File: src/rtl/volume_pkg.sv
// volume_pkg: shared types and helpers for the multi-channel volume controller
package volume_pkg;
  typedef enum logic [1:0] {IDLE, WAIT_HOLD, REPEAT} state_e;
  typedef enum logic {DIR_UP, DIR_DOWN} dir_e;
  function automatic int unity(input int lw);
    return 1 << (lw - 1);
  endfunction
  function automatic logic signed [63:0] saturate(input logic signed [63:0] v, input int w);
    logic signed [63:0] hi, lo;
    hi = (64'sd1 <<< (w - 1)) - 64'sd1;
    lo = -(64'sd1 <<< (w - 1));
    return v > hi ? hi : v < lo ? lo : v;
  endfunction
endpackage

File: src/rtl/vol_button_fsm.sv
// vol_button_fsm: button edge detection with hold/auto-repeat producing step pulses
module vol_button_fsm
  import volume_pkg::*;
#(
  parameter int HOLD_CYCLES   = 8,
  parameter int REPEAT_CYCLES = 4
) (
  input  logic Clk,
  input  logic Reset,
  input  logic Vol_up,
  input  logic Vol_down,
  output logic step_up,
  output logic step_down
);
  localparam int CNT_W = $clog2(HOLD_CYCLES + REPEAT_CYCLES) + 1;
  state_e state_q, state_d;
  dir_e dir_q, dir_d;
  logic [CNT_W-1:0] cnt_q, cnt_d;
  logic up_prev_q, dn_prev_q;
  logic up_rise, dn_rise, held, hit, step;
  always_comb begin
    up_rise = Vol_up && !up_prev_q;
    dn_rise = Vol_down && !dn_prev_q;
    held = (dir_q == DIR_UP) ? Vol_up : Vol_down;
    hit = cnt_q == CNT_W'(state_q == WAIT_HOLD ? HOLD_CYCLES - 1 : REPEAT_CYCLES - 1);
    state_d = state_q;
    dir_d = dir_q;
    cnt_d = cnt_q;
    step = 1'b0;
    if (Vol_up && Vol_down) begin
      state_d = IDLE;
    end else if (state_q == IDLE) begin
      if (up_rise || dn_rise) begin
        step = 1'b1;
        dir_d = up_rise ? DIR_UP : DIR_DOWN;
        cnt_d = '0;
        state_d = WAIT_HOLD;
      end
    end else if (!held) begin
      state_d = IDLE;
    end else if (hit) begin
      step = 1'b1;
      cnt_d = '0;
      state_d = REPEAT;
    end else begin
      cnt_d = cnt_q + 1'b1;
    end
    step_up = step && dir_d == DIR_UP;
    step_down = step && dir_d == DIR_DOWN;
  end
  always_ff @(posedge Clk) begin
    if (Reset) begin
      state_q <= IDLE;
      dir_q <= DIR_UP;
      cnt_q <= '0;
      up_prev_q <= 1'b0;
      dn_prev_q <= 1'b0;
    end else begin
      state_q <= state_d;
      dir_q <= dir_d;
      cnt_q <= cnt_d;
      up_prev_q <= Vol_up;
      dn_prev_q <= Vol_down;
    end
  end
endmodule

File: src/rtl/volume_ctrl_mc.sv
// volume_ctrl_mc: per-channel volume levels, mute flags and saturating gain pipeline
module volume_ctrl_mc
  import volume_pkg::*;
#(
  parameter int CHANNELS      = 2,
  parameter int SAMPLE_W      = 16,
  parameter int LEVEL_W       = 4,
  parameter int RESET_LEVEL   = 8,
  parameter int HOLD_CYCLES   = 8,
  parameter int REPEAT_CYCLES = 4,
  localparam int CH_W         = $clog2(CHANNELS)
) (
  input  logic                       Clk,
  input  logic                       Reset,
  input  logic                       Vol_up,
  input  logic                       Vol_down,
  input  logic                       Mute,
  input  logic [CH_W-1:0]            Ch_sel,
  input  logic signed [SAMPLE_W-1:0] Data_in,
  input  logic                       In_valid,
  input  logic [CH_W-1:0]            In_ch,
  output logic signed [SAMPLE_W-1:0] Data_out,
  output logic                       Out_valid,
  output logic [CH_W-1:0]            Out_ch,
  output logic [LEVEL_W-1:0]         hex_vol,
  output logic [CHANNELS-1:0]        Muted
);
  localparam int PW = SAMPLE_W + LEVEL_W + 1;
  localparam int SHIFT = $clog2(unity(LEVEL_W));
  logic step_up, step_down;
  logic [LEVEL_W-1:0] level_q [CHANNELS];
  logic [LEVEL_W-1:0] level_d [CHANNELS];
  logic [CHANNELS-1:0] muted_q, muted_d;
  logic mute_prev_q;
  logic [LEVEL_W-1:0] hex_q, sel_lvl;
  logic s1_valid_q, out_valid_q;
  logic signed [SAMPLE_W-1:0] s1_data_q, data_q, data_d;
  logic [CH_W-1:0] s1_ch_q, out_ch_q, out_ch_d;
  logic [LEVEL_W-1:0] s1_gain_q, gain_d;
  logic signed [PW-1:0] prod;
  vol_button_fsm #(
    .HOLD_CYCLES  (HOLD_CYCLES),
    .REPEAT_CYCLES(REPEAT_CYCLES)
  ) u_fsm (
    .Clk      (Clk),
    .Reset    (Reset),
    .Vol_up   (Vol_up),
    .Vol_down (Vol_down),
    .step_up  (step_up),
    .step_down(step_down)
  );
  always_comb begin
    sel_lvl = level_q[Ch_sel];
    level_d = level_q;
    level_d[Ch_sel] = (step_up && sel_lvl != '1) ? sel_lvl + 1'b1 :
                      (step_down && sel_lvl != '0) ? sel_lvl - 1'b1 : sel_lvl;
    muted_d = muted_q ^ (CHANNELS'(Mute && !mute_prev_q) << Ch_sel);
    // gain is captured from the pre-update level so a same-cycle step never affects this sample
    gain_d = muted_q[In_ch] ? '0 : level_q[In_ch];
    prod = PW'(s1_data_q) * PW'($signed({1'b0, s1_gain_q}));
    data_d = s1_valid_q ? SAMPLE_W'(saturate(64'(prod >>> SHIFT), SAMPLE_W)) : data_q;
    out_ch_d = s1_valid_q ? s1_ch_q : out_ch_q;
  end
  always_ff @(posedge Clk) begin
    if (Reset) begin
      level_q <= '{default: LEVEL_W'(RESET_LEVEL)};
      muted_q <= '0;
      mute_prev_q <= 1'b0;
      hex_q <= LEVEL_W'(RESET_LEVEL);
      s1_valid_q <= 1'b0;
      s1_data_q <= '0;
      s1_ch_q <= '0;
      s1_gain_q <= '0;
      out_valid_q <= 1'b0;
      data_q <= '0;
      out_ch_q <= '0;
    end else begin
      level_q <= level_d;
      muted_q <= muted_d;
      mute_prev_q <= Mute;
      hex_q <= sel_lvl;
      s1_valid_q <= In_valid;
      s1_data_q <= Data_in;
      s1_ch_q <= In_ch;
      s1_gain_q <= gain_d;
      out_valid_q <= s1_valid_q;
      data_q <= data_d;
      out_ch_q <= out_ch_d;
    end
  end
  assign Data_out = data_q;
  assign Out_valid = out_valid_q;
  assign Out_ch = out_ch_q;
  assign hex_vol = hex_q;
  assign Muted = muted_q;
endmodule

File: config.mk
export PLATFORM = ihp-sg13g2
export DESIGN_NAME = volume_ctrl_mc
export DESIGN_NICKNAME = d
export VERILOG_FILES = /design/src/rtl/volume_pkg.sv /design/src/rtl/vol_button_fsm.sv /design/src/rtl/volume_ctrl_mc.sv
export SDC_FILE = /design/constraint.sdc
export NUM_CORES = 1
export LEC_CHECK = 0
export ABC_AREA = 1
export BUFFER_PORTS_ARGS = -buffer_cell sg13g2_buf_2
export CORE_AREA = 20 20 155 158
export DETAILED_ROUTE_END_ITERATION = 8
export DIE_AREA = 0 0 175 178
export PLACE_DENSITY = 0.71
export SLEW_MARGIN = 20
export SYNTH_ARGS = -nofsm -noshare
export SYNTH_HDL_FRONTEND = slang
export SYNTH_SLANG_ARGS = --single-unit
File: constraint.sdc
create_clock -name Clk -period 2.4 [get_ports Clk]
set_clock_uncertainty 0.15 [all_clocks]
set_input_delay 0.12 -clock Clk [delete_from_list [all_inputs] [get_ports Clk]]
set_output_delay 0.12 -clock Clk [all_outputs]
set_load 0.005 [all_outputs]
Word-level counts from Yosys, hierarchy flattened
Index checks and enable logic that the tools add are counted.
- bits in registers: 65
- output and inout port bits: 24
- input bits: 24
- ROM bits: 0
- logic and storage cells: 92
- latch bits: 0
- RAM bits: 0
- memories kept: 0
- reduce and logical (&&, ||, !) cells: 20
- $lt $le $gt $ge: 6
- bitwise operators: 5
- equality and inequality tests: 5
- div/mod/pow operators: 0
- multipliers: 1
- $add $sub $neg: 3
- mux-type cells: 34
- shift operators: 1
- operator list (kind ; count):
    $mux W4 ; 9
    $mux W16 ; 2
    $mul A16 B5 Y21 ; 1
    $mux W5 ; 4
    $gt A18 B16 Y1 const B ; 1
    $lt A18 B16 Y1 const B ; 1
    $mux W1 ; 12
    $logic_and A1 B1 Y1 ; 9
    $bwmux W8 ; 1
    $mux W2 ; 4
    $add A5 B1 Y5 const B ; 1
    $eq A5 B5 Y1 ; 1
    $add A4 B1 Y4 const B ; 1
    $demux W4 S1 ; 1
    $ge A2 B2 Y1 const B ; 2
    $ne A4 B4 Y1 const B ; 1
    $not A1 Y2 ; 2
    $reduce_bool A4 Y1 ; 1
    $reduce_or A2 Y1 ; 2
    $sub A4 B1 Y4 const B ; 1
    $logic_not A1 Y1 ; 3
    $mux W3 ; 1
    $ne A3 B3 Y1 const B ; 1
    $reduce_and A3 Y1 ; 1
    11 further kinds ; 12

Longest topological paths before layout
Gate-level depths: netlist of the first run.
- depth in word-level cells: 12
- depth in mapped cells: 32

Modules after synthesis
Synthesis of the first run repeated with hierarchy kept, for this count alone.
- cell total of the unflattened synthesis: 731
- area, all modules: 9157.2 um^2
- by module, submodules not included (module ; area each (um^2) ; cells an instance ; seq. area each (um^2) ; instances):
    volume_ctrl_mc ; 8048.6 ; 645 ; 2694.4 ; 1
    vol_button_fsm ; 1108.6 ; 86 ; 489.9 ; 1

Worst setup path after synthesis of the first run
OpenSTA, ideal clock, no wires.
- kind: flip-flop to flip-flop
- from: reg s1_gain_q[3]
- to: reg data_q[14], in the netlist Data_out[14]
- library setup time: 0.126 ns
- required time: 2.124 ns
- stages on the path, launching flop included: 32
- buffers on the path: 3
- setup slack: -0.218 ns
- data arrival time: 2.343 ns
- cell sequence: dfrbpq_1 buf_16 nand2_1 nand2b_1 nand3_1 buf_2 nand2_2 nand2_1 nand2_2 xnor2_1 nor2_2 a21oi_1 o21ai_1 nand2_2 nand2_2 nand3_1 nand2_2 nand3_1 nand2_2 nand2_2 nand2_2 nand3_1 nand2_2 nand2_2 nand2_2 nand2_2 nand2_2 nand3_1 buf_4 nor2_2 nor2b_2 a21oi_2
- longest elaborated chain between the ends: 4
- elaborated cells between the ends (all ways): 5
- classes of those cells: mul: 1; order compare: 2; mux: 2
- RTL lines (what ; line ; source):
    from (decl) ; volume_ctrl_mc.sv:39 ; logic [LEVEL_W-1:0] s1_gain_q, gain_d;
    from (signal assigned) ; volume_ctrl_mc.sv:85 ; s1_gain_q <= gain_d;
    $mul A16 B5 Y21 * ; volume_ctrl_mc.sv:60 ; prod = PW'(s1_data_q) * PW'($signed({1'b0, s1_gain_q}));
    $lt A18 B16 Y1 ; volume_pkg.sv:12 ; return v > hi ? hi : v < lo ? lo : v;
    $mux W16 ; volume_pkg.sv:12 ;
    $mux W16 * ; volume_pkg.sv:12 ;
    to (signal assigned) ; volume_ctrl_mc.sv:87 ; data_q <= data_d;
    to (decl) ; volume_ctrl_mc.sv:37 ; logic signed [SAMPLE_W-1:0] s1_data_q, data_q, data_d;
Mark *: on every way between the ends. The rest lies on a longest branch, timed or not.
A chain may end at the register's enable or synchronous reset.

Final worst setup path of the first run
- from: reg s1_gain_q[2]
- to: reg data_q[3], in the netlist Data_out[3]
The elaborated chain is that of the path after synthesis.

==> results of run 1 <==
==> flip-flops by register name, summed over array words and instances (netlist names) <==
register,count
s1_gain_q,4
Out_valid,1
Out_ch,1
hex_vol,4
level_q,8
s1_ch_q,1
s1_valid_q,1
Muted,2
u_fsm.up_prev_q,1
mute_prev_q,1
u_fsm.state_q,2
u_fsm.cnt_q,5
Data_out,16
u_fsm.dn_prev_q,1
u_fsm.dir_q,1
s1_data_q,16
==> layout make-up <==
class / instances / area (µm²) / share of cell area [%]
Clock buffer: 17 / 391.9 / 3.150
Clock inverter: 15 / 81.65 / 0.6562
Inverter: 70 / 386.5 / 3.106
Multi-Input combinational cell: 547 / 5289 / 42.50
Sequential cell: 65 / 3195 / 25.68
Tie cell: 65 / 471.7 / 3.791
Timing Repair Buffer: 294 / 2627 / 21.11
==> worst min-delay path, cell delays in order, from the launching register on <==
cell and delay [ps]:
dfrbpq_1 170, inv_1 30, a21oi_1 50
==> power by group through the flow <==
| stage | Combinational, µW | Clock (µW) | Sequential (µW) |
|---|---|---|---|
| after global placement | 408 | 0 | 1590 |
| after floorplan | 294 | 0 | 1580 |
| final | 511 | 883 | 1580 |
| after detailed placement | 421 | 0 | 1600 |
| after global routing | 564 | 958 | 1590 |
| after CTS | 466 | 902 | 1580 |
==> cell usage after synthesis (2+ instances only) <==
cell type	count	share of area [%]
xor2_1	16	2.6
dfrbpq_1	65	36
nand3_1	30	3.1
or2_1	3	0.31
a21oi_1	40	4.1
nand2b_1	27	2.7
nand4_1	2	0.24
a21oi_2	7	1.1
buf_1	14	1.1
nor2_2	2	0.24
nor2_1	68	5.5
nor2b_2	6	0.85
a22oi_1	2	0.24
nor2b_1	39	4.0
inv_1	68	4.2
nor3_1	16	1.6
inv_2	2	0.16
nand2_1	159	13
and2_1	10	1.0
xnor2_1	61	9.9
a21o_1	10	1.4
nand2_2	19	2.3
buf_2	4	0.41
o21ai_1	28	2.8
==> cell families (layout without fill, tap and decap cells) <==
family / Yosys count / count (layout) / share of synthesized area [%]
DFF: 65 / 65 / 35.71
other: 1 / 65 / 0.08140
xor gates and xnor gates: 77 / 77 / 12.54
buffers and inverters: 91 / 396 / 6.797
and+or+nand+nor: 383 / 383 / 35.14
AOI/OAI and AO/OA: 87 / 87 / 9.727
==> through the flow <==
step                      total power (µW)  std cells  setup slack, ps  hold WS [ps]  TNS, ps
after floorplan                       1877        768           -183.2         60.13    -1939
after CTS                             2949       1058           -310.5         133.7    -4341
after global routing                  3111       1073           -661.7         135.9    -9391
after detailed placement              2016        954           -387.2         124.4    -5341
final                                 2977       1073           -518.9         130.0    -7061
after global placement                1999        954           -231.2         114.1    -3186
==> per-layer routing <==
metal | up-vias | track usage, % | wire length, µm
Metal4 | 2 | 0.2361 | 1198
Metal5 | - | 0 | 13
Metal1 | 2903 | - | -
Metal2 | 2299 | 23.51 | 10720
Metal3 | 212 | 11.11 | 7077
==> timing repair <==
item,in CTS,in global routing
hold buffers,27,0
endpoints found under the hold margin,36,0
resized for setup,7,55
pin swaps,16,51
setup buffers,45,19
endpoints found under the setup margin,15,15
==> final timing paths <==
check | end | slack (ps) | startpoint
worst max-delay path | Data_out[3] | -520 | s1_gain_q[2]
worst min-delay path | Out_ch | 130 | s1_ch_q
worst max register to register | Data_out[3] | -520 | s1_gain_q[2]
worst min register to register | Out_ch | 130 | s1_ch_q
==> results.toml, run 1 <==
[global_route]
first_global_vias = 5166
grt_max_degree = 17
grtUsageTotal_pct = 8.299
overflow = 0
antenna_found_initial = 0
grt_pass1_wl_um = 30570

[cells_and_area]
num-fill-cells = 896
fin_util_pct = 69.98
final_area_um2 = 12440
final_common_cell = "buf_1"
area_growth_pct = 39.56
antenna_cells = 0
drive_gt1_share_pct = 15.75
final_nets = 1084
layout_common_cells = "200 x buf_1, 130 x nand2_1, 82 x inv_1"

[route]
drc = 0
drtIter0Drc = 280
wl_per_cell_um = 17.72
num_vias = 5416
first_pass_iters = 5
via_per_inst = 5.048
ant_nets = 0
wirelength_um = 19010

[critical_path]
path_common_cell = "buf_1"
path_class = "flop to flop"
crit_buf_inv = 18
cp.depth = 29
cp_max_fo = 5
cp_top_family = "buffers and inverters"
cp.required_ps = 2460
crit_path_end_kind = "flop"
max_stage_delay_ps = 230
worstPathArrival_ps = 2980
reg2regPathDepth = 29
crit_path_start_kind = "flop"
cp_slowest_cell = "dfrbpq_2"

[timing]
max_freq_mhz = 342.6
tightestPinTransition_ps = 295.0
slew_violations = 0
rsz0062_at_grt = "true"
period_share_pct = 121.6
finalHoldViolCount = 0
relSlewSlack_pct = 88.23
final.setup.worst_slack_ps = -518.9
drv_fanout = 1
period_minus_slack_ps = 2919
setup_viol_count_final = 15

[clock_tree]
cts-root-buf = "buf_4"
cts_tree = "done"
htreeDepth = 4
cts_buffers = 17
cts_buffer_depth = 2
cts.sinks = 65
worstSkewPairLatency_ps = 330
worst_setup_hold_path_clk_slew_ps = 30

[job]
drv_cap = 0

[die]
ioPinCount = 48
dieArea_um2 = 31150
coreArea_um2 = 17780
nWellTaps = 0
start_util_pct = 50.14
die_w_um = 175
die_h_um = 178
fp-row-count = 35

[pwr]
intPower_uw = 2308
p_per_area_nw_per_um2 = 239.3
worst_ir_drop_vdd_v = 0.008291
clkPwrFrac_pct = 29.7
combinationalPowerShare_pct = 17.2
switching_share_pct = 22.46
switchingPower_uw = 668.6
pwr-share-seq_pct = 53.2
p_leak_uw = 0.4086

[hold_path]
whs_path_depth = 2
hp-class = "flop to flop"

[yosys]
synth.avg_cell_area_um2 = 12.66
syn_area_um2 = 8916
syn_inst = 704
yosysSeqAreaShare_pct = 35.71
synth_flop_cell = "dfrbpq_1"
yosysWarnings = 1
yosysUniqueCellTypes = 30
ys_seq_elements = 65

[placement]
portBuffers = 47
dpl.hpwl_um = 14010
dpl-instance-area_um2 = 10810
place_congestion = 0.4851

[run_status]
status = "finished with violations"
violations = "max-fanout violations, negative setup slack"
No activity file was read; power rests on OpenSTA's default activity.
==> run 2: changes to the inputs <==
--- a/config.mk
+++ b/config.mk
@@ -10,7 +10,7 @@
 export CORE_AREA = 20 20 155 158
 export DETAILED_ROUTE_END_ITERATION = 8
 export DIE_AREA = 0 0 175 178
-export PLACE_DENSITY = 0.71
+export PLACE_DENSITY = 0.69
 export SLEW_MARGIN = 20
 export SYNTH_ARGS = -nofsm -noshare
 export SYNTH_HDL_FRONTEND = slang
==> constraint.sdc (replaced) <==
create_clock -name Clk -period 3.5 [get_ports Clk]
set_clock_uncertainty 0.15 [all_clocks]
set_input_delay 0.175 -clock Clk [delete_from_list [all_inputs] [get_ports Clk]]
set_output_delay 0.175 -clock Clk [all_outputs]
set_load 0.005 [all_outputs]
==> results.toml, run 2 (synthesis results as in run 1) <==
[clock_tree]
cts.sinks = 65
cts.repair.resized = 0
cts_buffers = 17
hold_buffers = 24
worstSkewPairLatency_ps = 340
cts_tree = "done"
cts-root-buf = "buf_4"
post-cts-setup-buffers = 0
cts_buffer_depth = 2
htreeDepth = 4
worst_setup_hold_path_clk_slew_ps = 40

[cells_and_area]
multiInputGateArea_um2 = 5118
num-fill-cells = 1025
seqCellArea_um2 = 3184
final_area_um2 = 10630
final_nets = 885
layout.cells.non_filler = 874
area_growth_pct = 19.17
antenna_cells = 0
layout_common_cells = "159 x nand2_1, 83 x inv_1, 68 x nor2_1"
final_common_cell = "nand2_1"
drive_gt1_share_pct = 11.44

[critical_path]
max_stage_delay_ps = 200
cp_max_fo = 8
worstPathArrival_ps = 3180
cp.required_ps = 3550
path_class = "flop to flop"
reg2reg_slack_ps = 370
path_common_cell = "nand2_2"
cp_slowest_cell = "dfrbpq_1"
crit_path_start_kind = "flop"
crit_path_end_kind = "flop"

[timing]
slew_violations = 0
relSlewSlack_pct = 90.30
finalHoldViolCount = 0
period_minus_slack_ps = 3131
rsz0062_at_grt = "false"
whs_ps = 127.5
final.setup.worst_slack_ps = 368.7
setup_tns_ps = 0
tightestPinTransition_ps = 243.1
max_freq_mhz = 319.4
setup_viol_count_final = 0
drv_fanout = 1
period_share_pct = 89.46

[global_route]
grtUsageTotal_pct = 7.104
overflow = 0
first_global_vias = 4478
grt_pass1_wl_um = 26060
antenna_found_initial = 0
grt_max_degree = 17

[run_status]
status = "finished with violations"
violations = "max-fanout violations"

[placement]
dpl.hpwl_um = 12940
dpl-instance-area_um2 = 9760
place_congestion = 0.4907
dp_slack_ps = 442.2
portBuffers = 47
place_inst = 818

[die]
fp-row-count = 35
die_w_um = 175
ioPinCount = 48
start_util_pct = 50.14
coreArea_um2 = 17780
nWellTaps = 0
dieArea_um2 = 31150
die_h_um = 178

[route]
wirelength_um = 15760
drc = 0
first_pass_iters = 4
via_per_inst = 5.094
drtIter0Drc = 225
ant_nets = 0
wl_per_cell_um = 18.03
num_vias = 4452

[pwr]
p_per_area_nw_per_um2 = 184.3
worst_ir_drop_vdd_v = 0.004827
p_leak_uw = 0.4937

[hold_path]
hp-class = "flop to flop"

[job]
drv_cap = 0
-- run 2: cell types whose count changed in the layout (fill, tap and decap cells not counted), moves of 2 or more --
cell and delta:
buf_1 -176, nand2_1 +29, nand2_2 -29, a21oi_1 +10, a21oi_2 -10, buf_2 -10, buf_8 -8, dfrbpq_1 +6
dfrbpq_2 -6, dlygate4sd3_1 -3, buf_4 -2, nor2b_1 +2, nor2b_2 -2
-- run 2: final cells by class --
| cell class | count | area share, % |
|---|---|---|
| clock buffers | 17 | 3.689 |
| clock inverters | 15 | 0.7684 |
| inverters | 70 | 3.620 |
| multi-input cells | 547 | 48.17 |
| flip-flops and latches | 65 | 29.97 |
| tie cells | 65 | 4.440 |
| repair buffers | 95 | 9.341 |
-- run 2: through the flow --
stage | util [%] | total power [µW]
final | 59.76 | 1958
after global routing | 59.76 | 2043
after CTS | 59.76 | 1975
after detailed placement | 54.89 | 1353
after global placement | 54.89 | 1344
after floorplan | - | 1286
-- run 2: where the power goes --
part / switching, µW / internal, µW
logic: 156 / 119
clock network: 241 / 357
registers: 24.6 / 1060
total: 422 / 1540
-- run 2: worst paths after layout --
kind / start / end / cells past startpoint
worst max-delay path: s1_gain_q[2] / Data_out[4] / 31
worst min register to register: s1_ch_q / Out_ch / 2
worst max register to register: s1_gain_q[2] / Data_out[4] / 31
worst min-delay path: s1_ch_q / Out_ch / 2
-- run 2: worst max-delay path, delay by kind of cell (launching register included) --
family / cells / cell delay, ps
compound gates: 3 / 360
xor+xnor: 1 / 100
buf+inv: 3 / 460
flops: 1 / 200
simple gates: 24 / 1710
-- run 2: metal layers --
| layer | vias up | routed length [µm] | GRT usage [%] |
|---|---|---|---|
| Metal1 | 2504 | - | - |
| Metal2 | 1861 | 8828 | 18.79 |
| Metal3 | 79 | 6455 | 10.55 |
| Metal4 | 8 | 455 | 0.1623 |
| Metal5 | - | 23 | 0 |
==> run 3: changes to the inputs <==
--- a/config.mk
+++ b/config.mk
@@ -10,6 +10,7 @@
 export CORE_AREA = 20 20 155 158
 export DETAILED_ROUTE_END_ITERATION = 8
 export DIE_AREA = 0 0 175 178
+export GPL_TIMING_DRIVEN = 0
 export PLACE_DENSITY = 0.69
 export SLEW_MARGIN = 20
 export SYNTH_ARGS = -nofsm -noshare
==> results.toml, run 3 (synthesis results as in run 1) <==
[cells_and_area]
fin_util_pct = 60.61
num-fill-cells = 1022
layout_common_cells = "159 x nand2_1, 83 x inv_1, 68 x nor2_1"
antenna_cells = 0
layout.cells.non_filler = 887
final_nets = 898
area_growth_pct = 20.88
drive_gt1_share_pct = 12.29
final_common_cell = "nand2_1"

[placement]
dpl.hpwl_um = 13100
place_congestion = 0.4903
portBuffers = 45
place_inst = 833

[timing]
finalHoldViolCount = 0
setup_viol_count_final = 0
rsz0062_at_grt = "false"
max_freq_mhz = 310.0
relSlewSlack_pct = 90.17
period_share_pct = 92.15
tightestPinTransition_ps = 246.6
slew_violations = 0
period_minus_slack_ps = 3225
drv_fanout = 1
setup_tns_ps = 0

[global_route]
first_global_vias = 4517
grtUsageTotal_pct = 7.307
grt_max_degree = 17
grt_pass1_wl_um = 26650
antenna_found_initial = 0
overflow = 0

[critical_path]
cp_slowest_cell = "dfrbpq_1"
path_common_cell = "nand2_2"
crit_path_start_kind = "flop"
cp_max_fo = 8
cp.required_ps = 3550
worstPathArrival_ps = 3280
max_stage_delay_ps = 220
crit_path_end_kind = "flop"
path_class = "flop to flop"

[route]
drc = 0
drtIter0Drc = 190
wl_metal3_um = 6767
wl_metal4_um = 365
first_pass_iters = 4
drt-metal2-wl_um = 8925
wirelength_um = 16060
via_per_inst = 5.079
num_vias = 4505
wl_per_cell_um = 18.11
ant_nets = 0

[die]
nWellTaps = 0
dieArea_um2 = 31150
start_util_pct = 50.14
fp-row-count = 35
die_w_um = 175
die_h_um = 178
ioPinCount = 48
coreArea_um2 = 17780

[clock_tree]
cts.sinks = 65
cts_buffer_depth = 2
cts_buffers = 17
cts_tree = "done"
htreeDepth = 4
cts-root-buf = "buf_4"
worstSkewPairLatency_ps = 330
worst_setup_hold_path_clk_slew_ps = 30
post-cts-setup-buffers = 0

[job]
drv_cap = 0

[run_status]
violations = "max-fanout violations"
status = "finished with violations"

[hold_path]
hp-class = "primary input to flop"

[pwr]
p_per_area_nw_per_um2 = 182.2
p_leak_uw = 0.4849
worst_ir_drop_vdd_v = 0.004812
run 3: path summary, 6_finish.rpt:
kind | startpoint | to | slack, ps | cells past startpoint
max | s1_gain_q[3] | Data_out[9] | 270 | 33
min | Ch_sel | hex_vol[0] | 50 | 4
max reg2reg | s1_gain_q[3] | Data_out[9] | 270 | 33
min reg2reg | s1_ch_q | Out_ch | 140 | 2
run 3: critical path: cells and delay by family (launching register included):
kind / cells / cell delay (ps)
compound gates: 3 / 320
xor+xnor: 1 / 130
buf+inv: 5 / 530
flops: 1 / 220
simple gates: 24 / 1700
run 3: routing by layer:
layer | vias to the layer above | GRT usage (%) | share of wire, %
Metal1 | 2527 | - | -
Metal3 | 69 | 11.28 | 42
Metal4 | 2 | 0 | 2.3
Metal2 | 1907 | 18.92 | 56
Metal5 | - | 0 | 0.012
run 3: per-stage QoR:
step	hold slack (ps)	area (µm²)	setup slack (ps)	power, µW
after floorplan	110.9	9380	881.6	1286
after global placement	114.0	9789	608.1	1348
after detailed placement	129.9	9934	158.1	1362
after CTS	19.09	10770	135.0	1977
after global routing	25.29	10780	4.509	2048
final	49.86	10780	274.7	1963
run 3: where the power goes:
| group | total [µW] | internal [µW] | switching (µW) |
|---|---|---|---|
| Combinational | 289 | 127 | 161 |
| Sequential | 1080 | 1060 | 22.8 |
| Clock | 592 | 357 | 235 |
run 3: final cells by class:
| type | count | area, µm² | share of cell area [%] |
|---|---|---|---|
| Inverter | 70 | 384.7 | 3.569 |
| Clock inverter | 15 | 81.65 | 0.7576 |
| Multi-Input combinational cell | 547 | 5124 | 47.54 |
| Tie cell | 65 | 471.7 | 4.377 |
| Timing Repair Buffer | 87 | 918.1 | 8.519 |
| Buffer | 21 | 221.4 | 2.054 |
| Clock buffer | 17 | 391.9 | 3.636 |
| Sequential cell | 65 | 3184 | 29.55 |
run 3: timing repair:
action,4_1_cts,5_1_grt
gates resized for setup,0,4
endpoints found under the setup margin,0,14
hold endpoints to repair,33,0
hold buffers,22,0
